===== src/rtl/mult_share_arb.sv =====
// Round-robin scheduler sharing one pipelined multiplier among NREQ requesters.
// Optional per-requester grant counters are built when MULT_ARB_STATS_EN is defined.
module mult_share_arb #(
  parameter int W    = 35,
  parameter int NREQ = 4,
  parameter int LAT  = 4,
  parameter int CW   = 3
) (
  input  logic                CLK,
  input  logic                RST,
  input  logic [NREQ-1:0]     REQ_VALID,
  input  logic [NREQ*W-1:0]   REQ_A,
  input  logic [NREQ*W-1:0]   REQ_B,
  output logic [NREQ-1:0]     REQ_READY,
  output logic [W-1:0]        MUL_A,
  output logic [W-1:0]        MUL_B,
  input  logic [2*W-1:0]      MUL_P,
  output logic [NREQ-1:0]     RSP_VALID,
  output logic [2*W-1:0]      RSP_PROD,
  output logic [CW-1:0]       IN_FLIGHT,
  output logic                BUSY
`ifdef MULT_ARB_STATS_EN
  ,
  input  logic                STATS_CLR,
  output logic [NREQ*16-1:0]  GRANT_CNT
`endif
);

  localparam int IW = (NREQ > 1) ? $clog2(NREQ) : 1;

  logic [IW-1:0]          rr_ptr;
  logic [IW-1:0]          grant_idx;
  logic [NREQ-1:0]        grant_oh;
  logic [W-1:0]           sel_a;
  logic [W-1:0]           sel_b;
  logic                   accept;
  logic                   rsp_load;
  logic [LAT:0]           tag_vld;
  logic [LAT:0][IW-1:0]   tag_id;

  // Rotating priority search starting at rr_ptr; the mux picks the winner's operands.
  always_comb begin
    logic [IW:0] pos;
    logic        found;
    // NOTE: every variable gets a default before any conditional assignment so no latch is inferred.
    grant_oh  = '0;
    grant_idx = '0;
    sel_a     = '0;
    sel_b     = '0;
    found     = 1'b0;
    pos       = '0;
    for (int k = 0; k < NREQ; k++) begin
      pos = {1'b0, rr_ptr} + (IW+1)'(k);
      if (pos >= (IW+1)'(NREQ)) pos = pos - (IW+1)'(NREQ);
      if (!found && REQ_VALID[pos[IW-1:0]]) begin
        found                  = 1'b1;
        grant_idx              = pos[IW-1:0];
        grant_oh[pos[IW-1:0]]  = 1'b1;
      end
    end
    if (RST) grant_oh = '0;
    for (int i = 0; i < NREQ; i++) begin
      if (grant_oh[i]) begin
        sel_a = REQ_A[i*W +: W];
        sel_b = REQ_B[i*W +: W];
      end
    end
  end

  assign REQ_READY = grant_oh;
  assign accept    = |grant_oh;
  assign rsp_load  = tag_vld[LAT];
  assign BUSY      = |IN_FLIGHT;

  // NOTE: sequential state uses non-blocking assignments so every flop samples pre-edge values.
  always_ff @(posedge CLK or posedge RST) begin
    if (RST) begin
      rr_ptr    <= '0;
      MUL_A     <= '0;
      MUL_B     <= '0;
      tag_vld   <= '0;
      tag_id    <= '0;
      RSP_VALID <= '0;
      RSP_PROD  <= '0;
      IN_FLIGHT <= '0;
    end else begin
      if (accept) begin
        MUL_A  <= sel_a;
        MUL_B  <= sel_b;
        rr_ptr <= (grant_idx == IW'(NREQ-1)) ? '0 : grant_idx + 1'b1;
      end
      // The tag shifts alongside the multiplier so stage LAT lines up with MUL_P.
      tag_vld <= {tag_vld[LAT-1:0], accept};
      tag_id  <= {tag_id[LAT-1:0], grant_idx};
      if (rsp_load) begin
        RSP_VALID <= NREQ'(1) << tag_id[LAT];
        RSP_PROD  <= MUL_P;
      end else begin
        RSP_VALID <= '0;
      end
      case ({accept, rsp_load})
        2'b10:   IN_FLIGHT <= IN_FLIGHT + 1'b1;
        2'b01:   IN_FLIGHT <= IN_FLIGHT - 1'b1;
        default: IN_FLIGHT <= IN_FLIGHT;
      endcase
    end
  end

`ifdef MULT_ARB_STATS_EN
  // Clear wins over increment; counters stick at all-ones.
  always_ff @(posedge CLK or posedge RST) begin
    if (RST) begin
      GRANT_CNT <= '0;
    end else if (STATS_CLR) begin
      GRANT_CNT <= '0;
    end else begin
      for (int i = 0; i < NREQ; i++) begin
        if (grant_oh[i] && (GRANT_CNT[i*16 +: 16] != 16'hFFFF))
          GRANT_CNT[i*16 +: 16] <= GRANT_CNT[i*16 +: 16] + 16'd1;
      end
    end
  end
`endif

endmodule


===== config.mk =====
export PLATFORM = ihp-sg13g2
export DESIGN_NAME = mult_share_arb
export DESIGN_NICKNAME = d
export VERILOG_FILES = /design/src/rtl/mult_share_arb.sv
export SDC_FILE = /design/constraint.sdc
export NUM_CORES = 1
export LEC_CHECK = 0
export ABC_CLOCK_PERIOD_IN_PS = 5500
export BUFFER_PORTS_ARGS = -buffer_cell sg13g2_buf_4
export CAP_MARGIN = 20
export CORE_MARGIN = 20
export CORE_UTILIZATION = 51
export CTS_BUF_LIST = sg13g2_buf_4 sg13g2_buf_8
export DETAILED_ROUTE_END_ITERATION = 12
export PLACE_DENSITY = 0.84
export SLEW_MARGIN = 10
export SYNTH_ARGS = -nofsm -noshare
export SYNTH_HDL_FRONTEND = slang
export SYNTH_SLANG_ARGS = --single-unit
export TNS_END_PERCENT = 10

===== constraint.sdc =====
create_clock -name CLK -period 5.5 [get_ports CLK]
set_input_delay 0.825 -clock CLK [delete_from_list [all_inputs] [get_ports CLK]]
set_output_delay 0.825 -clock CLK [all_outputs]
set_load 0.1 [all_outputs]

==> impl_results.md, run 1 <==
* Status: complete, but fails checks
* Failing checks: max-fanout violations
* Hold crit path type: reg -> reg
* First-pass GRT wire length at 93300 um
* Hold Startpoint: tag_vld[3]
* Synthesized cell area at 18700 sq um
* Total CTS buffers at 49
* R2r setup slk at 3500 ps
* Core region area at 36200 sq um
* Mapped Cells at 1070
* Overall Global Routing Usage at 15.3%
* Most area-hungry cell type in the Yosys netlist: dfrbpq_1
* FF+latch area at 8030 sq um
* Post-synth top area share at 42.9%
* Top Ports at 508
* Startpoint Class: input port
* WHS Path Cells at 0
* Leakage at 818 nW
* Vias/cell at 6.75
* Worst r2r path cells at 10
* Drt pass-1 iters at 5
* Routed wire length at 64300 um
* Post-CTS sizing at 0
* Critical path, cell by cell: buf_4, buf_1, a21o_1, a221oi_1, buf_1, buf_4
* Area growth syn-to-layout at 45.0%
* Initial Utilization at 51.8%
* Finish-stage setup viols at 0
* Post-CTS Setup Bufs at 0
* Final std cells w/o fill at 1709
* Number of I/O port buffers at 507
* CP Capture Type: output port
* Filler Cell Count at 1558
* Post-route ant nets at 0
* Root Driver: buf_8
* Share of layout cells above drive strength 1 at 32.8%
* Routed length per instance at 37.6 um
* Reg2reg end: MUL_A[9]
* Yosys cell types at 29
* Slowest Stage Delay on Critical Path at 430 ps
* #FFs+latches synth at 164
* Initial antenna violation count at 0
* Measured slew at the worst slew-check pin at 495 ps
* Yosys Warn Count at 1
* Die height at 232 um
* Vias in the first global route at 11600
* Placer congestion estimate at 0.655
* Maximum number of pins on one net before global-route repair at 17
* Syn Nets at 1426
* Num Clock Sinks at 164
* NumNets Final at 2063
* Max cap viols at 0
* Max-slew headroom at 80.3%
* Via count at 11500
* Avg Synthesized Cell Area at 17.5 sq um
* Unrepaired setup endpoints after global routing: no
* Number of DRC markers in iteration 0 at 934
* Slew Viols, Final at 0
* Req. time, crit path at 4680 ps
* Worst Setup Path Type: in -> out
* Critical R2R Launch: rr_ptr[1]
* Post-DP HPWL at 52800 um
* Tot Pwr at 4.91 mW
* Placed cell count at 1656
* Residual DRC at 0
* Fin crit period at 2860 ps
* Sequential fraction of the synthesis area at 42.9%
* Peak supply drop at 3040 uV
* Clk buf depth at 3
* Hold_buf cts at 0
* Slowest-stage cell, CP: a221oi_1
* Critical Path Fanout Max at 8
* CP arrival at 2030 ps
* Die Width at 232 um
* PwrDens at 181 nW/um^2
* Max-fanout violation count at 1
* Layout Skew at 11.1 ps
* GRT overflow at 0
* Setup TNS at 0 ps
* Die footprint at 53700 sq um
* Fmax at 350 MHz
* H-Tree Depth at 5
* Fin crit share at 51.9%
* Hold path endpoint: tag_vld[4]
* Footprint of the multi-input gates at 8960 sq um
* Row cnt at 50
* Final hold viol count at 0
* CTS tree: done
* Skew-Pair Late Insertion Delay at 300 ps
* Clock Pin Slew Worst Setup and Hold Paths at 30 ps
* Ant. Diodes at 0
* Num tapcells at 0
* Synth top area cells: dfrbpq_1 43%, and3_1 9.7%, nand4_1 8.1%
==> worst max-delay path, delay by kind of cell <==
kind / cells / cell delay [ps]
buf+inv: 4 / 640
compound gates: 2 / 560
==> report_power, final <==
| group | switching (mW) | total (mW) | internal [mW] |
|---|---|---|---|
| clock | 0.380 | 1.03 | 0.654 |
| sequential | 0.111 | 2.04 | 1.92 |
| combinational | 1.28 | 1.84 | 0.558 |
==> final cells by class <==
| type | count | area share, % |
|---|---|---|
| Inverter | 8 | 0.194 |
| Timing Repair Buffer | 727 | 32.9 |
| Clock inverter | 4 | 0.0801 |
| Clock buffer | 49 | 4.25 |
| Multi-Input combinational cell | 757 | 33.0 |
| Sequential cell | 164 | 29.6 |
==> sequential cells by signal, indices dropped and copies added, names as in the netlist <==
signal and cells:
MUL_B 35, MUL_A 35, rr_ptr 2, tag_id 10, RSP_PROD 70, IN_FLIGHT 3, tag_vld 5, RSP_VALID 4
==> how the worst max path moves through the flow <==
stage	start	endpoint	slack [ps]	cells past startpoint
floorplan	RST	REQ_READY[3]	390	4
global placement	REQ_VALID[0]	REQ_READY[1]	2690	6
detailed placement	RST	RSP_PROD[58]	2620	10
CTS	REQ_VALID[0]	REQ_READY[1]	2650	6
global route	REQ_VALID[0]	REQ_READY[1]	2550	6
finish	REQ_VALID[0]	REQ_READY[1]	2640	6
==> cell usage after synthesis (all sizes together) <==
cell type and count:
o21ai 77, inv 8, and4 71, mux2 71
and2 2, a221oi 72, nor3 5, buf 141
or4 1, nor2 4, nand4 140, nor2b 73
nand2 76, or2 3, and3 143, a22oi 3
xnor2 3, nand2b 4, dfrbpq 164, a21o 2
a21oi 6, xor2 1
==> layout by cell type, fill, tap and decap left out <==
master | Yosys | routed
a21o_1 | 2 | 2
xnor2_1 | 3 | 3
a221oi_1 | 72 | 72
and3_1 | 143 | 143
dfrbpq_1 | 164 | 164
nor3_1 | 5 | 5
inv_2 | 2 | 2
and4_1 | 71 | 71
nand2_2 | 1 | 1
nand4_1 | 140 | 140
a21oi_1 | 6 | 6
o21ai_1 | 77 | 77
mux2_1 | 71 | 71
nand2b_1 | 4 | 4
and2_1 | 2 | 2
or4_1 | 1 | 1
nor2_1 | 4 | 4
buf_8 | 26 | 49
buf_4 | 17 | 507
or2_1 | 3 | 3
nand2_1 | 75 | 75
inv_4 | 1 | 1
inv_1 | 5 | 9
xor2_1 | 1 | 1
buf_1 | 50 | 220
nor2b_1 | 73 | 73
a22oi_1 | 3 | 3
==> through the flow <==
step | setup WS, ps | cell area, sq um | utilization, % | hold slack (ps)
after global routing | 2550 | 27200 | 75.1 | 190
after floorplan | 388 | 18700 | - | 184
after detailed placement | 2620 | 26000 | 71.8 | 184
final | 2640 | 27200 | 75.1 | 191
after global placement | 2690 | 26000 | 71.8 | 185
after CTS | 2650 | 27200 | 75.1 | 185
==> metal layers <==
layer | vias up | GRT usage, % | wire length [um]
Metal5 | - | 0.0638 | 109
Metal4 | 4 | 1.08 | 3720
Metal3 | 473 | 25.1 | 30100
Metal2 | 5545 | 36.4 | 30400
Metal1 | 5508 | - | -
==> kinds of logic after synthesis <==
logic type	Yosys count	share of synthesized area [%]
simple gates	522	30.7
mux	71	6.87
compound gates	160	9.90
xor+xnor	4	0.310
buf+inv	149	9.32
flops	164	42.9
No activity file was read; power rests on OpenSTA's default activity.
==> inputs of run 2 (changes only) <==
- ABC_AREA: default -> 1
- ABC_CLOCK_PERIOD_IN_PS: 5500 -> 2450
- CORE_UTILIZATION: 51 -> 42
- PLACE_DENSITY: 0.84 -> 0.8
- clock period: 5.5 -> 2.45 ns (I/O delays scaled with it)
==> run 2 against run 1 <==
The run still ends with max-fanout violations unresolved. Clock skew is 3.9 ps higher. Power grew to 3.8 times the previous value. Synthesized cell count shrank 29%. Sequential power grew to 3.0 times the previous value. Largest cell class is now buffers.
==> impl_results.md, run 2 <==
* Status: complete, but fails checks
* Failing checks: max-fanout violations
* Biggest regs: RSP_PROD: 70 flops, MUL_A: 35 flops, MUL_B: 35 flops
* Number of DRC markers in iteration 0 at 557
* Max-slew headroom at 89.5%
* Top-count cell post-synth: nand2_1
* Top_reg_cell synth: dfrbpq_1
* Fmax at 451 MHz
* Placer congestion estimate at 0.672
* Measured slew at the worst slew-check pin at 264 ps
* PwrDens at 810 nW/um^2
* Routed wire length at 51600 um
* Vias in the first global route at 8654
* Xor/xnor share of the synthesized area at 0.311%
* Residual DRC at 0
* Final core utilization at 70.3%
* Die Width at 223 um
* Post-synth top area share at 57.3%
* Number of I/O port buffers at 507
* Slew Viols, Final at 0
* Share of layout cells above drive strength 1 at 43.9%
* Portion of netlist area occupied by mux cells at 9.19%
* Peak supply drop at 13300 uV
* Post-DP HPWL at 43000 um
* Clk network pwr share at 12.5%
* Fin crit share at 90.4%
* First-pass GRT wire length at 72400 um
* #FFs+latches synth at 164
* Post-route ant nets at 0
* Clock Pin Slew Worst Setup and Hold Paths at 30 ps
* Yosys Warn Count at 1
* Logic pwr share at 54.2%
* CP Capture Type: output port
* Layout Skew at 15.0 ps
* Final hold viol count at 0
* Synthesized cell area at 14000 sq um
* Top Ports at 508
* Leakage at 827 nW
* Post-synth top cells: 254 x nand2_1, 164 x dfrbpq_1, 71 x mux2_1
* Yosys cell types at 26
* NumNets Final at 1729
* Clk buf depth at 3
* Num Clock Sinks at 164
* Unrepaired setup endpoints after global routing: no
* Num tapcells at 0
* Routed length per instance at 37.5 um
* Switching pwr at 8.39 mW
* GRT overflow at 0
* Root Driver: buf_8
* Core region area at 32400 sq um
* Synth top area cells: dfrbpq_1 57%, nand2_1 13%, mux2_1 9.2%
* Ant. Diodes at 0
* Drt pass-1 iters at 4
* Compound-cell area share of the yosys netlist at 5.77%
* Commonest non-fill, non-tap cell in the layout: buf_4
* Most frequent cells in the layout: 505 x buf_4, 254 x nand2_1, 164 x dfrbpq_1, 93 x buf_1, 71 x mux2_1
* Vias/cell at 5.87
* Metal2 WL at 24200 um
* Largest register by flop count: RSP_PROD
* Skew-Pair Late Insertion Delay at 310 ps
* Worst Setup Path Type: reg -> out
* Initial Utilization at 43.3%
* Switching part of the total at 45.5%
* Initial antenna violation count at 0
* CP arrival at 1850 ps
* H-Tree Depth at 5
* Largest family of logic cells by synthesized area: simple AND/OR/NAND/NOR gates
* Max cap viols at 0
* Avg Synthesized Cell Area at 18.4 sq um
* Overall Global Routing Usage at 13.6%
* Metal3 WL at 25700 um
* CTS tree: done
* Mapped Cells at 761
* Sequential fraction of the synthesis area at 57.3%
* Die footprint at 49600 sq um
* Maximum number of pins on one net before global-route repair at 17
* Filler Cell Count at 1459
* Startpoint Class: flip-flop
* Area growth syn-to-layout at 62.6%
* Sequential power share at 33.4%
* Metal4 WL at 1620 um
* Post-CTS Setup Bufs at 0
* Req. time, crit path at 2080 ps
* Max reg flops at 70
* Total CTS buffers at 49
* Hold crit path type: reg -> reg
* Setup TNS at 0 ps
* Most area-hungry cell type in the Yosys netlist: dfrbpq_1
* Post-route cell area at 22800 sq um
* Int Pwr at 10.1 mW
* Simple-gate area share of the yosys netlist at 22.5%
* Syn Nets at 1117
* Critical Path Fanout Max at 8
* Die height at 223 um
* Via count at 8066
* Finish-stage setup viols at 0
* Row cnt at 47
* Fin crit period at 2220 ps
* Placed cell area at 21600 sq um
* Max-fanout violation count at 1
[run 2: path summary, 6_finish.rpt]
path,from,end,slack (ps),cells after the start
setup / recovery,rr_ptr[0],REQ_READY[3],230,14
hold / removal,tag_id[0],tag_id[2],190,0
setup reg to reg,rr_ptr[0],MUL_B[14],300,18
hold reg to reg,tag_id[0],tag_id[2],190,0
max in group asynchronous,RST,MUL_B[14],1040,7
min in group asynchronous,RST,MUL_A[6],310,2
[run 2: critical path: stages (launching register included)]
cell      delay [ps]
dfrbpq_1         220
buf_2            140
buf_1            100
nand2_1           40
nand2_1           90
nor2_2           110
nor2b_2          160
nand3_1           80
nand2_1           70
inv_1             50
nand2_1           40
nand2_1           60
inv_2            110
buf_2            150
buf_8            120
[run 2: logic make-up after synthesis]
kind of cell	Yosys count
AOI/OAI and AO/OA	76
xor gates and xnor gates	3
buffers and inverters	66
DFF	164
muxes	71
and+or+nand+nor	381
[run 2: layout make-up]
type,instances,area [sq um],area share (%)
repair buffers,608,8140,35.7
flip-flops and latches,164,8030,35.3
multi-input cells,531,5300,23.3
clock buffers,49,1160,5.07
inverters,19,136,0.597
clock inverters,4,21.8,0.0955
[run 2: through the flow]
stage                     power [mW]  setup WS [ps]  cells  hold WS, ps
after global routing            19.1           24.8   1375          182
after CTS                       18.4           91.9   1375          187
after global placement          15.9            411   1322          185
after detailed placement        16.0            296   1322          184
after floorplan                 13.2            422    761          184
final                           18.5            235   1375          187
[run 2: per-layer routing]
| metal | up-vias | share of wire [%] | global-route usage, % |
|---|---|---|---|
| Metal5 | - | 0 | 0 |
| Metal4 | 0 | 3.1 | 0.241 |
| Metal3 | 221 | 50 | 23.5 |
| Metal2 | 3842 | 47 | 31.3 |
| Metal1 | 4003 | - | - |
[run 2: power groups by stage]
stage	logic [mW]	registers [mW]	clock network [mW]
after global placement	9.78	6.12	0
after CTS	9.94	6.16	2.31
after global routing	10.4	6.26	2.44
final	10.0	6.16	2.30
after detailed placement	9.88	6.15	0
after floorplan	3.05	10.1	0
[run 2: repair_timing]
action                     4_1_cts  5_1_grt
hold buffers                     0        0
resized for setup                0        4
hold endpoints to repair         0        0
setup endpoints to repair        0        2
==> inputs of run 3 (changes only) <==
- RECOVER_POWER: default -> 25
==> run 3 against run 2 <==
The run still ends with max-fanout violations unresolved. Power is essentially flat. Core utilization about the same. Wire length about the same. First-iteration DRC count increased by 1.8%. Clock skew about the same. Sequential share of layout area barely moved. Clock power hardly changed. Sequential power is essentially flat. Via count unchanged. Setup slack gained 0.54 ps. Combinational power hardly changed. Die area stayed put. Critical endpoint unchanged.
==> impl_results.md, run 3 (synthesized netlist as in run 2, its figures left out) <==
* Status: complete, but fails checks
* Failing checks: max-fanout violations
* Slowest Stage Delay on Critical Path at 220 ps
* Clk buf depth at 3
* CP dominant cell by count: nand2_1
* Skew-Pair Late Insertion Delay at 310 ps
* Post-place setup slack at 296 ps
* Number of I/O port buffers at 507
* Max cap viols at 0
* Share of layout cells above drive strength 1 at 43.6%
* Critical R2R Launch: rr_ptr[0]
* Vias/cell at 5.87
* Finish-stage setup viols at 0
* Final std cells w/o fill at 1375
* Overall Global Routing Usage at 13.6%
* Setup TNS at 0 ps
* Layout Skew at 15.0 ps
* Final hold viol count at 0
* CTS tree: done
* Most frequent cells in the layout: 504 x buf_4, 254 x nand2_1, 164 x dfrbpq_1, 95 x buf_1, 71 x mux2_1
* Fmax at 452 MHz
* Via count at 8066
* Initial antenna violation count at 0
* Max-fanout violation count at 1
* Total CTS buffers at 49
* Ant. Diodes at 0
* Max-slew headroom at 89.5%
* Critical Path End: REQ_READY[3]
* Unrepaired setup endpoints after global routing: no
* Measured slew at the worst slew-check pin at 264 ps
* Die Width at 223 um
* Sequential power share at 33.4%
* Hold slack at 188 ps
* Clock Pin Slew Worst Setup and Hold Paths at 30 ps
* Number of DRC markers in iteration 0 at 567
* GRT overflow at 0
* Fin crit share at 90.4%
* Slew Viols, Final at 0
* Crit. Startpoint: rr_ptr[0]
* R2r setup slk at 310 ps
* Largest register by flop count: RSP_PROD
* Hold_buf cts at 0
* Post-CTS Setup Bufs at 0
* Clk network pwr share at 12.5%
* Req. time, crit path at 2080 ps
* Switching part of the total at 45.5%
* Int Pwr at 10.1 mW
* Worst r2r path cells at 18
* H-Tree Depth at 5
* Num tapcells at 0
* Peak supply drop at 13300 uV
* Fin crit period at 2210 ps
* CP arrival at 1850 ps
* Biggest regs: RSP_PROD: 70 flops, MUL_A: 35 flops, MUL_B: 35 flops
* Placer congestion estimate at 0.672
* Root Driver: buf_8
* Critical Path Fanout Max at 8
* CP Capture Type: output port
* Residual DRC at 0
* Reg2reg end: MUL_B[14]
* WHS Path Cells at 0
* Row cnt at 47
* Critical path, cell by cell: buf_2, buf_1, nand2_1, nand2_1, nor2_2, nor2b_2, nand3_1, nand2_1, inv_1, nand2_1, nand2_1, inv_2, buf_2, buf_8
* Post-route ant nets at 0
* Slowest-stage cell, CP: dfrbpq_1
* NumNets Final at 1729
* Post-DP HPWL at 43000 um
* Drt pass-1 iters at 4
* Placed cell area at 21600 sq um
* Commonest non-fill, non-tap cell in the layout: buf_4
* Area growth syn-to-layout at 62.5%
* Logic pwr share at 54.2%
* Vias in the first global route at 8654
* Leakage at 827 nW
* Switching pwr at 8.39 mW
* Placed cell count at 1322
* Worst Setup Path Type: reg -> out
* Routed length per instance at 37.5 um
* Die height at 223 um
* Filler Cell Count at 1461
* Startpoint Class: flip-flop
* Hold crit path type: reg -> reg
* Initial Utilization at 43.3%
* Final WS setup at 235 ps
* Core region area at 32400 sq um
* Die footprint at 49600 sq um
* Max reg flops at 70
* First-pass GRT wire length at 72400 um
* Num Clock Sinks at 164
* Post-route cell area at 22800 sq um
* Post-CTS sizing at 0
* Top Ports at 508
* PwrDens at 810 nW/um^2
* Routed wire length at 51600 um
* Maximum number of pins on one net before global-route repair at 17
run 3: power by group through the flow:
| stage | Sequential, mW | Combinational, mW | Clock, mW |
|---|---|---|---|
| 6_report | 6.16 | 9.99 | 2.30 |
| 5_1_grt | 6.26 | 10.4 | 2.44 |
| 4_1_cts | 6.16 | 9.94 | 2.31 |
| 3_5_place_dp | 6.15 | 9.88 | 0 |
| 3_3_place_gp | 6.12 | 9.78 | 0 |
| 2_1_floorplan | 10.1 | 3.05 | 0 |
run 3: worst min-delay path by stage:
stage	slack, ps	start	endpoint
6_report	190	tag_id[0]	tag_id[2]
3_5_place_dp	180	tag_id[0]	tag_id[2]
3_3_place_gp	180	tag_vld[3]	tag_vld[4]
2_1_floorplan	180	tag_id[0]	tag_id[2]
5_1_grt	180	tag_id[0]	tag_id[2]
4_1_cts	190	tag_id[0]	tag_id[2]
run 3: area by class of cell:
class                           instances  area, sq um  share of cell area (%)
Timing Repair Buffer                  608         8130                    35.7
Sequential cell                       164         8030                    35.3
Multi-Input combinational cell        531         5300                    23.3
Clock buffer                           49         1160                    5.07
Inverter                               19          131                   0.574
Clock inverter                          4         21.8                  0.0956
run 3: worst max-delay path: cells and delay by family (launching register included):
kind,cells,cell delay (ps)
buffers and inverters,6,660
DFF,1,220
and+or+nand+nor,8,650
run 3: per-stage QoR:
stage | util, % | power, mW
after floorplan | - | 13.2
after global routing | 70.3 | 19.1
after global placement | 66.6 | 15.9
after CTS | 70.3 | 18.4
after detailed placement | 66.6 | 16.0
final | 70.3 | 18.5
run 3: metal layers:
metal   wire, um  vias up  track usage [%]
Metal1         -     4001                -
Metal2     24300     3840             31.3
Metal3     25700      225             23.5
Metal4      1590        0            0.241
Metal5         0        -                0
